$ cat src/rtl/display_console.sv
// rtl/display_console.sv - character console writer; optional CLEAR_SCREEN on FF gated by CONSOLE_CLEAR_SCREEN_EN
module display_console #(
   parameter int COLS = 80,
   parameter int ROWS = 30
) (
   input  logic        clk,
   input  logic        reset,
   input  logic        char_valid,
   input  logic [6:0]  char_data,
   output logic        char_ready,
   output logic        write_enable,
   output logic [11:0] address,
   output logic [6:0]  write_data,
   output logic [6:0]  cursor_col,
   output logic [4:0]  cursor_row
);

   localparam logic [11:0] COLS_W    = 12'(COLS);
   localparam logic [6:0]  COL_LAST  = 7'(COLS - 1);
   localparam logic [4:0]  ROW_LAST  = 5'(ROWS - 1);
   localparam logic [11:0] LINE_LAST = 12'(COLS - 1);
`ifdef CONSOLE_CLEAR_SCREEN_EN
   localparam logic [11:0] SCREEN_LAST = 12'(COLS * ROWS - 1);
`endif
   localparam logic [6:0]  SPACE     = 7'h20;

   typedef enum logic [1:0] {
      IDLE       = 2'd0,
      CLEAR_LINE = 2'd1
`ifdef CONSOLE_CLEAR_SCREEN_EN
      ,
      CLEAR_SCREEN = 2'd2
`endif
   } state_t;

   state_t      state_q, state_d;
   logic [6:0]  col_q, col_d;
   logic [4:0]  row_q, row_d;
   logic        we_q, we_d;
   logic [11:0] addr_q, addr_d;
   logic [6:0]  wdata_q, wdata_d;
   logic [11:0] idx_q, idx_d;
   logic [11:0] base_q, base_d;

   logic [11:0] cur_addr;
   logic [4:0]  row_inc;
   logic [11:0] row_inc_base;

   // Cursor cell address and the base of the row a row advance would land on.
   always_comb begin
      cur_addr     = 12'(row_q) * COLS_W + 12'(col_q);
      row_inc      = (row_q == ROW_LAST) ? 5'd0 : row_q + 5'd1;
      row_inc_base = 12'(row_inc) * COLS_W;
   end

   assign char_ready   = (state_q == IDLE);
   assign write_enable = we_q;
   assign address      = addr_q;
   assign write_data   = wdata_q;
   assign cursor_col   = col_q;
   assign cursor_row   = row_q;

   // Next-state: decode accepted characters in IDLE, stream space writes while clearing.
   always_comb begin
      state_d = state_q;
      col_d   = col_q;
      row_d   = row_q;
      we_d    = 1'b0;
      addr_d  = addr_q;
      wdata_d = wdata_q;
      idx_d   = idx_q;
      base_d  = base_q;
      unique case (state_q)
         IDLE: begin
            if (char_valid) begin
               if (char_data >= 7'h20 && char_data <= 7'h7E) begin
                  we_d    = 1'b1;
                  addr_d  = cur_addr;
                  wdata_d = char_data;
                  if (col_q == COL_LAST) begin
                     col_d   = 7'd0;
                     row_d   = row_inc;
                     base_d  = row_inc_base;
                     idx_d   = 12'd0;
                     state_d = CLEAR_LINE;
                  end else begin
                     col_d = col_q + 7'd1;
                  end
               end else begin
                  case (char_data)
                     7'h0A: begin
                        col_d   = 7'd0;
                        row_d   = row_inc;
                        base_d  = row_inc_base;
                        idx_d   = 12'd0;
                        state_d = CLEAR_LINE;
                     end
                     7'h0D: col_d = 7'd0;
                     7'h08: begin
                        // Backspace at column 0 does nothing.
                        if (col_q != 7'd0) begin
                           col_d   = col_q - 7'd1;
                           we_d    = 1'b1;
                           addr_d  = cur_addr - 12'd1;
                           wdata_d = SPACE;
                        end
                     end
`ifdef CONSOLE_CLEAR_SCREEN_EN
                     7'h0C: begin
                        idx_d   = 12'd0;
                        state_d = CLEAR_SCREEN;
                     end
`endif
                     default: ;
                  endcase
               end
            end
         end
         CLEAR_LINE: begin
            we_d    = 1'b1;
            addr_d  = base_q + idx_q;
            wdata_d = SPACE;
            idx_d   = idx_q + 12'd1;
            if (idx_q == LINE_LAST) begin
               state_d = IDLE;
            end
         end
`ifdef CONSOLE_CLEAR_SCREEN_EN
         CLEAR_SCREEN: begin
            we_d    = 1'b1;
            addr_d  = idx_q;
            wdata_d = SPACE;
            idx_d   = idx_q + 12'd1;
            if (idx_q == SCREEN_LAST) begin
               col_d   = 7'd0;
               row_d   = 5'd0;
               state_d = IDLE;
            end
         end
`endif
         default: state_d = IDLE;
      endcase
   end

   // State and registered write port; reset abandons any clear in progress.
   always_ff @(posedge clk) begin
      if (reset) begin
         state_q <= IDLE;
         col_q   <= 7'd0;
         row_q   <= 5'd0;
         we_q    <= 1'b0;
         addr_q  <= 12'd0;
         wdata_q <= 7'd0;
         idx_q   <= 12'd0;
         base_q  <= 12'd0;
      end else begin
         state_q <= state_d;
         col_q   <= col_d;
         row_q   <= row_d;
         we_q    <= we_d;
         addr_q  <= addr_d;
         wdata_q <= wdata_d;
         idx_q   <= idx_d;
         base_q  <= base_d;
      end
   end

endmodule

$ cat config.mk
export PLATFORM = asap7
export DESIGN_NAME = display_console
export DESIGN_NICKNAME = d
export VERILOG_FILES = /design/src/rtl/display_console.sv
export SDC_FILE = /design/constraint.sdc
export NUM_CORES = 1
export LEC_CHECK = 0
export BUFFER_PORTS_ARGS = -buffer_cell BUFx2_ASAP7_75t_R
export CAP_MARGIN = 15
export CORE_MARGIN = 2
export CORE_UTILIZATION = 50
export CORNER = TC
export CTS_CLUSTER_DIAMETER = 20
export DETAILED_ROUTE_END_ITERATION = 16
export PLACE_DENSITY = 0.8
export SLEW_MARGIN = 0
export SYNTH_ARGS = -nofsm -noshare
export SYNTH_HDL_FRONTEND = slang
export SYNTH_SLANG_ARGS = --single-unit
$ cat constraint.sdc
# times in ps, capacitances in fF
create_clock -name clk -period 620 [get_ports clk]
set_input_delay 31 -clock clk [delete_from_list [all_inputs] [get_ports clk]]
set_output_delay 31 -clock clk [all_outputs]
set_load 0.5 [all_outputs]
# Word level (Yosys, flattened, before mapping)
# Index checks and enable logic that the tools add are counted.
# op_classes
eq_ne,15
add_sub_neg,7
mul,2
mux,37
magnitude_cmp,2
reduce_logical,12
# ops
op,count
$mux W12,11
$mux W7,7
$pmux W12 S2,2
$pmux W7 S2,2
$eq A7 B4 Y1 const B,3
$mux W5,4
$reduce_and A4 Y1,5
$mul A5 B3 Y8 const B,2
$add A12 B1 Y12 const B,1
$add A12 B12 Y12,1
$add A12 B7 Y12,1
$eq A12 B7 Y1 const B,1
$sub A12 B1 Y12 const B,1
$mux W2,5
$ne A3 B1 Y1 const B,3
$add A7 B1 Y7 const B,1
$eq A7 B7 Y1 const B,1
$ge A7 B6 Y1 const B,1
$le A7 B7 Y1 const B,1
$reduce_bool A7 Y1,1
$sub A7 B1 Y7 const B,1
$add A5 B1 Y5 const B,1
$eq A5 B5 Y1 const B,1
$mux W1,4
other kinds (12),14
# totals
inputBits,10
register_bits,58
elab_cells,83
out_inout_bits,33

# Logic depth before layout (Yosys ltp)
# Gate-level depths: netlist of the first run.
# depth
ltp_word,8
depth_mapped,15

# Worst setup path before layout of the first run
# No wires, ideal clock.
# synth_path
kind,reg-to-reg
start,"register row_q[1], in the netlist cursor_row[1]"
end,"register addr_q[11], in the netlist address[11]"
path_buffers,3
stages_incl_launch_ff,16
period_less_slack_ps,523.5
setup_time_ps,20.4
setup_slack_ps,96.5
required_time_ps,599.6
t_arrival_ps,503.1
path_cell_list,DFFHQNx1 > BUFx3 > BUFx2 > INVx1 > FAx1 > INVx1 > FAx1 > INVx1 > OA211x2 > OA21x2 > BUFx2 > FAx1 > AND5x1 > OA21x2 > OA22x2 > NAND2x1
# synth_via
elab_chain_cells,8
# synth_rtl
element,line,rtl
from (decl),38,"logic [4:0] row_q, row_d;"
from (signal assigned),159,row_q <= row_d;
$mul A5 B3 Y8 *,51,cur_addr = 12'(row_q) * COLS_W + 12'(col_q);
$add A12 B7 Y12 *,51,
$sub A12 B1 Y12,104,addr_d = cur_addr - 12'd1;
$mux W12,101,if (col_q != 7'd0) begin
$mux W12,90,case (char_data)
$mux W12 *,76,if (char_data >= 7'h20 && char_data <= 7'h7E) begin
$mux W12 *,75,if (char_valid) begin
$pmux W12 S2 *,73,unique case (state_q)
to (signal assigned),161,addr_q <= addr_d;
to (decl),40,"logic [11:0] addr_q, addr_d;"
# Every way passes the cells marked *; elsewhere a longest branch is shown, timed or not. The select of a mux whose other input is x is not followed.
# A chain may end at the register's enable or synchronous reset.

# Worst setup path in the final report of the first run
# layout_path
start,"register row_q[2], in the netlist cursor_row[2]"
end,"register addr_q[11], in the netlist address[11]"
# Same word-level chain as after synthesis.

==> impl_metrics.yaml, run 1 <==
clock_network:
  cts_buffers: 5
  clock_path_buffers: 2
  ctsRootBufferMaster: "BUFx2"
  cts_tree: "built"
  cts_hold_buf: 5
  cts.sinks: 51
  cts_htree_levels: 2
  cts-resized-gates: 0
  clk_pin_slew_worst_paths_ps: 54
  cts_setup_buffers: 0
  worst_skew_pair.late_latency_ps: 63
cells_and_area:
  n_antenna_cell: 0
  nets: 505
  area_delta_synth_final_pct: 7.68
  drive_gt1_share_pct: 38.9
drt:
  drtAntennaViolNets: 0
  wl_m2_um: 401
  wl_m3_um: 524
  avgRoutedWirePerCell_um: 1.94
  vias: 4049
  drc_errors: 0
  viasPerCell: 7.18
  wirelength_um: 1100
  first_pass_iters: 4
  first_iter_violations: 184
  dr_wl_m4_um: 119
die:
  die_x_um: 14.5
  io_pins: 43
  core_area_um2: 107
  die-area_um2: 211
  start_util_pct: 51.7
  fp.dieH_um: 14.5
  fp-row-count: 38
power:
  ir_worst_vdd_uv: 2140
  finalPower_w: 0.000214
  pwr_density_cell_nw_per_um2: 3600
  seqPwrFrac_pct: 50.6
  combPwrFrac_pct: 26.6
  leakage_nw: 55.6
  power_switching_w: 0.0000697
  p_int_w: 0.000145
  switching_share_pct: 32.5
  clkPwrFrac_pct: 22.9
synthesis:
  synth-seq-cells: 51
  netlist.area_leader.share_pct: 26.9
  synthTopCellsByCount: "INVx1 (61), DFFHQNx1 (51), AO21x1 (30), XNOR2x2 (29), OA21x2 (28)"
  synth_area_um2: 55.2
  synth_top_area_cell: "DFFHQNx1"
  synthFlopType: "DFFHQNx1"
  ys_warn_count: 1
  post_synth_inst_count: 458
  synth_xor_area_share_pct: 10.2
  yosys.area_share.simple_pct: 24.9
  syn_avg_cell_area_um2: 0.121
  synth_fa_ha_area_share_pct: 3.19
  synth_comb_area_leader: "simple AND/OR/NAND/NOR gates"
  async_reset_ff_share_pct: 0
  synth_compound_area_share_pct: 24.8
  syn-num-nets: 476
  synth.most_common_cell: "INVx1"
  synth_cell_type_count: 37
  seq_area_frac_synth_pct: 26.9
  synthTopCellsByArea: "DFFHQNx1 (27%), XNOR2x2 (8.4%), OA21x2 (5.2%)"
flow_run:
  cap_violations: 0
worst_hold_path:
  holdPathStages: 2
  min_path_type: "input port to flop"
worst_setup_path:
  reg2reg_from: "cursor_row[2]"
  endpoint: "address[11]"
  r2r_cells: 11
  worstSetupStartpointType: "flop"
  worstReg2RegEnd: "address[11]"
  worstSetupPathType: "flop to flop"
  critical_path.max_fanout: 15
  crit_required_ps: 671
  r2r_setup_slack_ps: 122
  startpoint: "cursor_row[2]"
  critPathCaptureType: "flop"
  arrival_ps: 548
outcome:
  status: "finished clean"
placement:
  routabilityCongestion: 0.582
  dp_hpwl_um: 825
  io_buffer_count: 42
timing:
  fmax_mhz: 2010
  fin_crit_sh_pct: 80.3
  final.setup.tns_ps: 0
  hold_viol: 0
  tightest_slew_ps: 230
  setup_viol: 0
  period_minus_slack_ps: 498
  skew_ps: 6.83
  max-slew-margin-rel_pct: 28.2
  rsz0062_at_grt: "no"
  hold_ws_ps: 1.84
  final_max_slew_viol_count: 0
global_routing:
  grt_max_degree: 37
  grt_remaining_overflow: 0
  grt_pass1_vias: 3588
  grt_use_total_pct: 6.21
  grt_pass1_wl_um: 1740
layout make-up:
cell class / count / area [um^2]
clock buffers: 5 / 0.365
clock inverters: 3 / 0.539
fillers: 548 / 47.4
inverters: 61 / 2.67
multi-input cells: 314 / 34.8
flip-flops and latches: 51 / 14.9
well taps: 76 / 2.22
repair buffers: 54 / 3.99
power by group through the flow:
stage / sequential, W / combinational, W / clock [W]
floorplan: 0.000110 / 0.0000494 / 0
global placement: 0.000113 / 0.0000556 / 0
detailed placement: 0.000113 / 0.0000561 / 0
CTS: 0.000108 / 0.0000569 / 0.0000493
global route: 0.000109 / 0.0000601 / 0.0000530
finish: 0.000108 / 0.0000570 / 0.0000490
worst min path at each step:
stage | start | endpoint | slack [ps]
2_1_floorplan | reset | address[11] | 44
3_3_place_gp | char_valid | address[1] | 73
3_5_place_dp | char_valid | address[1] | 73
4_1_cts | char_data[0] | write_data[0] | 0.4
5_1_grt | reset | cursor_row[4] | 1
6_report | reset | cursor_row[1] | 2
per-layer routing:
layer	vias up	global-route usage, %	share of wire [%]
M1	1598	-	-
M2	2148	14.6	37
M3	258	12.0	48
M4	45	1.57	11
M5	0	1.95	4.5
M6	0	0	0
M7	-	0	0
worst max-delay path, cell delays in order (launching register included):
cell and delay [ps]:
DFFHQNx1 107, OR2x2 49, OR2x2 29, FAx1 27, XNOR2x2 42, XNOR2x2 31, OA21x2 30, FAx1 73
AND5x1 38, OA21x2 18, OA22x2 27, NAND2x1 13
logic make-up (layout without fill, tap and decap cells):
kind of cell | Yosys count | in the layout
XOR/XNOR | 35 | 35
flip-flops | 51 | 51
buffers and inverters | 93 | 123
AND/OR/NAND/NOR | 148 | 148
AO/OA/AOI/OAI | 122 | 122
adder cells (fa/ha/maj) | 9 | 9
state kept, by name (all words and copies together), names as in the netlist:
signal        flops
cursor_col        7
state_q           1
write_data        7
idx_q            12
address          12
base_q            6
write_enable      1
cursor_row        5
stage by stage:
step | std cells | instance area [um^2] | util [%] | worst slack [ps]
6_report | 564 | 59.5 | 55.6 | 122
5_1_grt | 564 | 59.5 | 55.6 | 106
4_1_cts | 561 | 59.3 | 55.4 | 123
3_5_place_dp | 548 | 58.0 | 54.2 | 131
3_3_place_gp | 548 | 58.0 | 54.2 | 140
2_1_floorplan | 458 | 55.2 | - | 96.5
placed cells by master, fill, tap and decap left out, drive strengths merged, types with 4 or more instances in the layout:
master,instances
AND2,29
AND3,24
AND4,7
AO21,30
AO22,8
AO221,8
AO32,4
AOI21,9
BUF,59
DFFHQN,51
FA,8
INV,63
NAND2,20
NOR2,23
OA21,28
OA211,16
OA22,4
OAI21,8
OAI22,5
OR2,10
OR3,20
OR4,7
OR5,4
XNOR2,29
XOR2,6
(Power assumes the default switching activity.)
==> run 2, diff against run 1 <==
PLACE_DENSITY = 0.83   (was 0.8)
clock period = 420 ps   (was 620 ps; I/O delays follow)
==> run 2 against run 1 <==
Sequential cell count stayed put. Clock power up 140%. Final cell count increased by 4.8%. Die area stayed put. Combinational power increased by 61%. Highest routed layer unchanged. Via count grew 3.2%. Sequential power grew 45%. Hold slack improved by 4.3 ps. Worst setup slack lost 120 ps. Register-to-register slack worse by 120 ps. Cell area grew 5.2%. Critical path depth up 2.
==> impl_metrics.yaml, run 2 (synthesis gave the netlist of run 1 again) <==
worst_setup_path:
  slowest_delay_ps: 73
  worstSetupPathType: "flop to flop"
  critical_path.max_fanout: 5
  crit_required_ps: 471
  worstSetupStartpointType: "flop"
  reg2reg_from: "cursor_row[1]"
  startpoint: "cursor_row[1]"
  path_cells: "BUFx3, INVx5, FAx1, INVx1, FAx1, INVx1, OA211x2, OA21x2, FAx1, AND5x1, OA21x2, OA22x2, NAND2x1"
  critPathCaptureType: "flop"
  crit_slowest_cell: "DFFHQNx1"
  crit_path_frequent_cell: "FAx1"
  arrival_ps: 471
power:
  switching_share_pct: 27.1
  leakage_nw: 62.4
  power_switching_w: 0.0000996
  seqPwrFrac_pct: 42.7
  pwr_density_cell_nw_per_um2: 5880
  p_int_w: 0.000268
  clkPwrFrac_pct: 32.5
  ir_worst_vdd_uv: 2640
  combPwrFrac_pct: 24.9
timing:
  tightest_slew_ps: 111
  hold_viol: 0
  fin_crit_sh_pct: 99.9
  skew_ps: 8.01
  rsz0062_at_grt: "yes"
  fmax_mhz: 2380
  final.setup.tns_ps: 0
  final_max_slew_viol_count: 0
  max-slew-margin-rel_pct: 65.4
  setup_viol: 0
  period_minus_slack_ps: 420
die:
  die-area_um2: 211
  fp.dieH_um: 14.5
  fp-row-count: 38
  start_util_pct: 51.7
  io_pins: 43
  die_x_um: 14.5
  core_area_um2: 107
worst_hold_path:
  min-delay-start: "char_data[4]"
  min_path_type: "input port to flop"
placement:
  dp_hpwl_um: 885
  routabilityCongestion: 0.580
  io_buffer_count: 42
clock_network:
  ctsRootBufferMaster: "BUFx2"
  worst_skew_pair.late_latency_ps: 61
  cts_htree_levels: 2
  clock_path_buffers: 2
  clk_pin_slew_worst_paths_ps: 53
  cts_buffers: 5
  cts.sinks: 51
  cts_tree: "built"
cells_and_area:
  multiInputGateArea_um2: 34.8
  area_delta_synth_final_pct: 13.3
  mostFrequentLayoutCells: "INVx1 (60), BUFx2 (56), DFFHQNx1 (51)"
  drive_gt1_share_pct: 42.3
  layout_commonest_cell: "INVx1"
  n_antenna_cell: 0
  final_core_util_pct: 58.5
  nets: 532
  regArea_um2: 14.9
  nFillCells: 534
drt:
  first_iter_violations: 131
  avgRoutedWirePerCell_um: 1.95
  viasPerCell: 7.07
  wirelength_um: 1150
  vias: 4180
  wl_m2_um: 431
  dr_wl_m4_um: 95
  drc_errors: 0
  drtAntennaViolNets: 0
  first_pass_iters: 4
  wl_m3_um: 590
global_routing:
  grt_pass1_vias: 3858
  grt_remaining_overflow: 0
  grt_max_degree: 29
  grt_use_total_pct: 6.49
  grt_pass1_wl_um: 1860
outcome:
  status: "finished clean"
flow_run:
  cap_violations: 0
-- run 2: worst paths after layout --
check	slack, ps	cells past startpoint	end
setup / recovery	0.3	13	address[11]
hold / removal	6	4	write_data[4]
setup reg to reg	0.3	13	address[11]
hold reg to reg	72	2	write_data[5]
-- run 2: final cells by class --
cell class	count	area share [%]
Inverter	61	4.35
Timing Repair Buffer	81	10.4
Multi-Input combinational cell	314	55.6
Sequential cell	51	23.8
Tap cell	76	3.54
Clock buffer	8	2.31
-- run 2: critical path, delay by kind of cell (launching register included) --
| family | cells | cell delay [ps] |
|---|---|---|
| simple gates | 2 | 43 |
| buf+inv | 4 | 72 |
| fa+ha+maj | 3 | 106 |
| flops | 1 | 73 |
| compound gates | 4 | 115 |
-- run 2: per-layer routing --
metal	up-vias	share of wire, %	global-route usage, %
M1	1654	-	-
M5	0	3.0	1.41
M3	226	51	13.7
M2	2268	37	14.6
M7	-	0	0
M4	32	8.2	1.48
M6	0	0	0
-- run 2: repair_timing --
action | 4_1_cts | 5_1_grt
setup buffers | 1 | 0
pin swaps | 4 | 0
hold buffers | 9 | 0
gates resized for setup | 0 | 0
endpoints found under the hold margin | 13 | 0
endpoints found under the setup margin | 1 | 1
-- run 2: metrics by stage --
| step | hold WS, ps | instance area, um^2 | power (W) | cells | worst slack, ps |
|---|---|---|---|---|---|
| floorplan | 33.8 | 55.8 | 0.000237 | 458 | -57.7 |
| global placement | 62.9 | 60.4 | 0.000252 | 573 | 1.63 |
| detailed placement | 63.9 | 60.4 | 0.000254 | 573 | -11.0 |
| CTS | 6.03 | 62.6 | 0.000368 | 591 | 4.29 |
| global route | 4.12 | 62.6 | 0.000377 | 591 | -13.3 |
| finish | 6.18 | 62.6 | 0.000368 | 591 | 0.295 |
-- run 2: power by group through the flow --
| stage | clock (W) | sequential (W) | combinational [W] |
|---|---|---|---|
| floorplan | 0 | 0.000163 | 0.0000736 |
| global placement | 0 | 0.000164 | 0.0000887 |
| global route | 0.000123 | 0.000158 | 0.0000962 |
| detailed placement | 0 | 0.000164 | 0.0000898 |
| CTS | 0.000119 | 0.000157 | 0.0000915 |
| finish | 0.000119 | 0.000157 | 0.0000915 |
==> run 3, diff against run 2 <==
CAP_MARGIN = default   (was 15)
CELL_PAD_IN_SITES_DETAIL_PLACEMENT = 2   (was default)
CELL_PAD_IN_SITES_GLOBAL_PLACEMENT = 2   (was default)
CORE_UTILIZATION = 35   (was 50)
PLACE_DENSITY = 0.88   (was 0.83)
==> run 3 against run 2 <==
Die area increased by 30%. Hold slack got worse by 3.7 ps. Non-clock buffer count is 2 lower. Via count up 1.1%. Wire length grew 21%. Register-to-register slack improved by 6 ps. Global-route usage decreased by 0.43 points. Clock-buffer cell count is 2 lower. Combinational power fell by 1%. Clock skew is 1.4 ps lower. Critical path type unchanged. Largest cell class unchanged.
==> impl_metrics.yaml, run 3 (synthesis gave the netlist of run 1 again) <==
clock_network:
  ctsRootBufferMaster: "BUFx4"
  clock_path_buffers: 2
  cts_htree_levels: 2
  clk_pin_slew_worst_paths_ps: 32
  worst_skew_pair.late_latency_ps: 64
  cts-resized-gates: 0
  cts_tree: "built"
  cts_buffers: 5
  cts.sinks: 51
die:
  start_util_pct: 36.5
  fp-row-count: 45
  die_x_um: 16.6
  core_area_um2: 152
  fp.dieH_um: 16.6
  die-area_um2: 274
  io_pins: 43
worst_setup_path:
  worstSetupPathType: "flop to flop"
  slowest_delay_ps: 71
  crit_path_frequent_cell: "FAx1"
  critical_path.max_fanout: 4
  path_cells: "NOR2x1, FAx1, INVx1, FAx1, INVx1, OA211x2, OA21x2, FAx1, AND5x1, OA21x2, OA22x2, NAND2x1"
  r2r_setup_slack_ps: 6
  worstSetupStartpointType: "flop"
  crit_required_ps: 471
  crit_slowest_cell: "DFFHQNx1"
  critPathCaptureType: "flop"
  arrival_ps: 465
drt:
  first_pass_iters: 4
  wl_m3_um: 701
  drtAntennaViolNets: 0
  vias: 4224
  wirelength_um: 1400
  dr_wl_m4_um: 83
  wl_m2_um: 575
  viasPerCell: 7.00
  drc_errors: 0
  first_iter_violations: 126
  avgRoutedWirePerCell_um: 2.32
cells_and_area:
  n_antenna_cell: 0
  layout_commonest_cell: "INVx1"
  final_core_util_pct: 41.3
  mostFrequentLayoutCells: "INVx1 (60), DFFHQNx1 (51), BUFx2 (50)"
  area_delta_synth_final_pct: 13.3
  nFillCells: 969
  multiInputGateArea_um2: 34.8
  nets: 530
  regArea_um2: 14.9
  drive_gt1_share_pct: 42.1
power:
  pwr_density_cell_nw_per_um2: 5690
  leakage_nw: 61.9
  ir_worst_vdd_uv: 1910
timing:
  fin_crit_sh_pct: 98.6
  skew_ps: 6.58
  rsz0062_at_grt: "yes"
  tightest_slew_ps: 100
  hold_viol: 0
  max-slew-margin-rel_pct: 68.8
  final.setup.tns_ps: 0
  setup_viol: 0
  fmax_mhz: 2410
  period_minus_slack_ps: 414
  hold_ws_ps: 2.49
  final_max_slew_viol_count: 0
global_routing:
  grt_pass1_wl_um: 2170
  grt_pass1_vias: 4053
  grt_use_total_pct: 6.07
  grt_remaining_overflow: 0
  grt_max_degree: 34
worst_hold_path:
  min_path_type: "input port to flop"
placement:
  io_buffer_count: 42
  dp_hpwl_um: 1050
  routabilityCongestion: 0.538
flow_run:
  cap_violations: 0
outcome:
  status: "finished clean"
run 3: changes by cell type in the layout (fill, tap and decap cells not counted):
cell    before  now
BUFx24       2    1
BUFx4        0    5
INVx8        0    1
BUFx2       56   50
BUFx3       27   26
BUFx10       1    0
INVx5        1    2
run 3: cell type report:
cell class,instances,share of cell area [%]
Multi-Input combinational cell,314,55.6
Sequential cell,51,23.8
Timing Repair Buffer,79,10.2
Inverter,61,4.35
Tap cell,90,4.19
Clock buffer,6,1.51
Clock inverter,2,0.396
run 3: report_power, final:
group	internal (W)	switching [W]	total [W]
sequential	0.000153	0.00000661	0.000159
combinational	0.0000458	0.0000443	0.0000902
clock	0.0000492	0.0000574	0.000107
run 3: path summary, 6_finish.rpt:
path | cells past startpoint | to | from
worst max-delay path | 12 | address[11] | cursor_row[0]
worst min-delay path | 2 | idx_q[5] | reset
worst max register to register | 12 | address[11] | cursor_row[0]
worst min register to register | 2 | base_q[11] | base_q[11]
run 3: critical path, delay by kind of cell, from the launching register on:
kind            cells  cell delay [ps]
buf+inv             2               35
flops               1               71
compound gates      4              116
simple gates        3               66
fa+ha+maj           3              113
run 3: timing repair:
item,CTS,global route
setup buffers,1,0
hold buffers,8,0
endpoints found under the hold margin,8,0
setup endpoints to repair,1,1
pin swaps,4,1
run 3: through the flow:
step                      instance area, um^2  setup WS (ps)  instances  power (W)
after floorplan                          55.8          -57.7        458   0.000237
after detailed placement                 60.7          -7.21        586   0.000254
after global routing                     62.6          -13.7        603   0.000367
after CTS                                62.6           1.33        603   0.000356
final                                    62.6           5.91        603   0.000356
after global placement                   60.7           7.25        586   0.000253
run 3: metal layers:
layer	vias up	GRT usage, %	share of wire [%]
M1	1649	-	-
M2	2401	13.7	41
M3	141	12.3	50
M4	33	1.75	5.9
M5	0	1.55	2.6
M6	0	0	0
M7	-	0	0
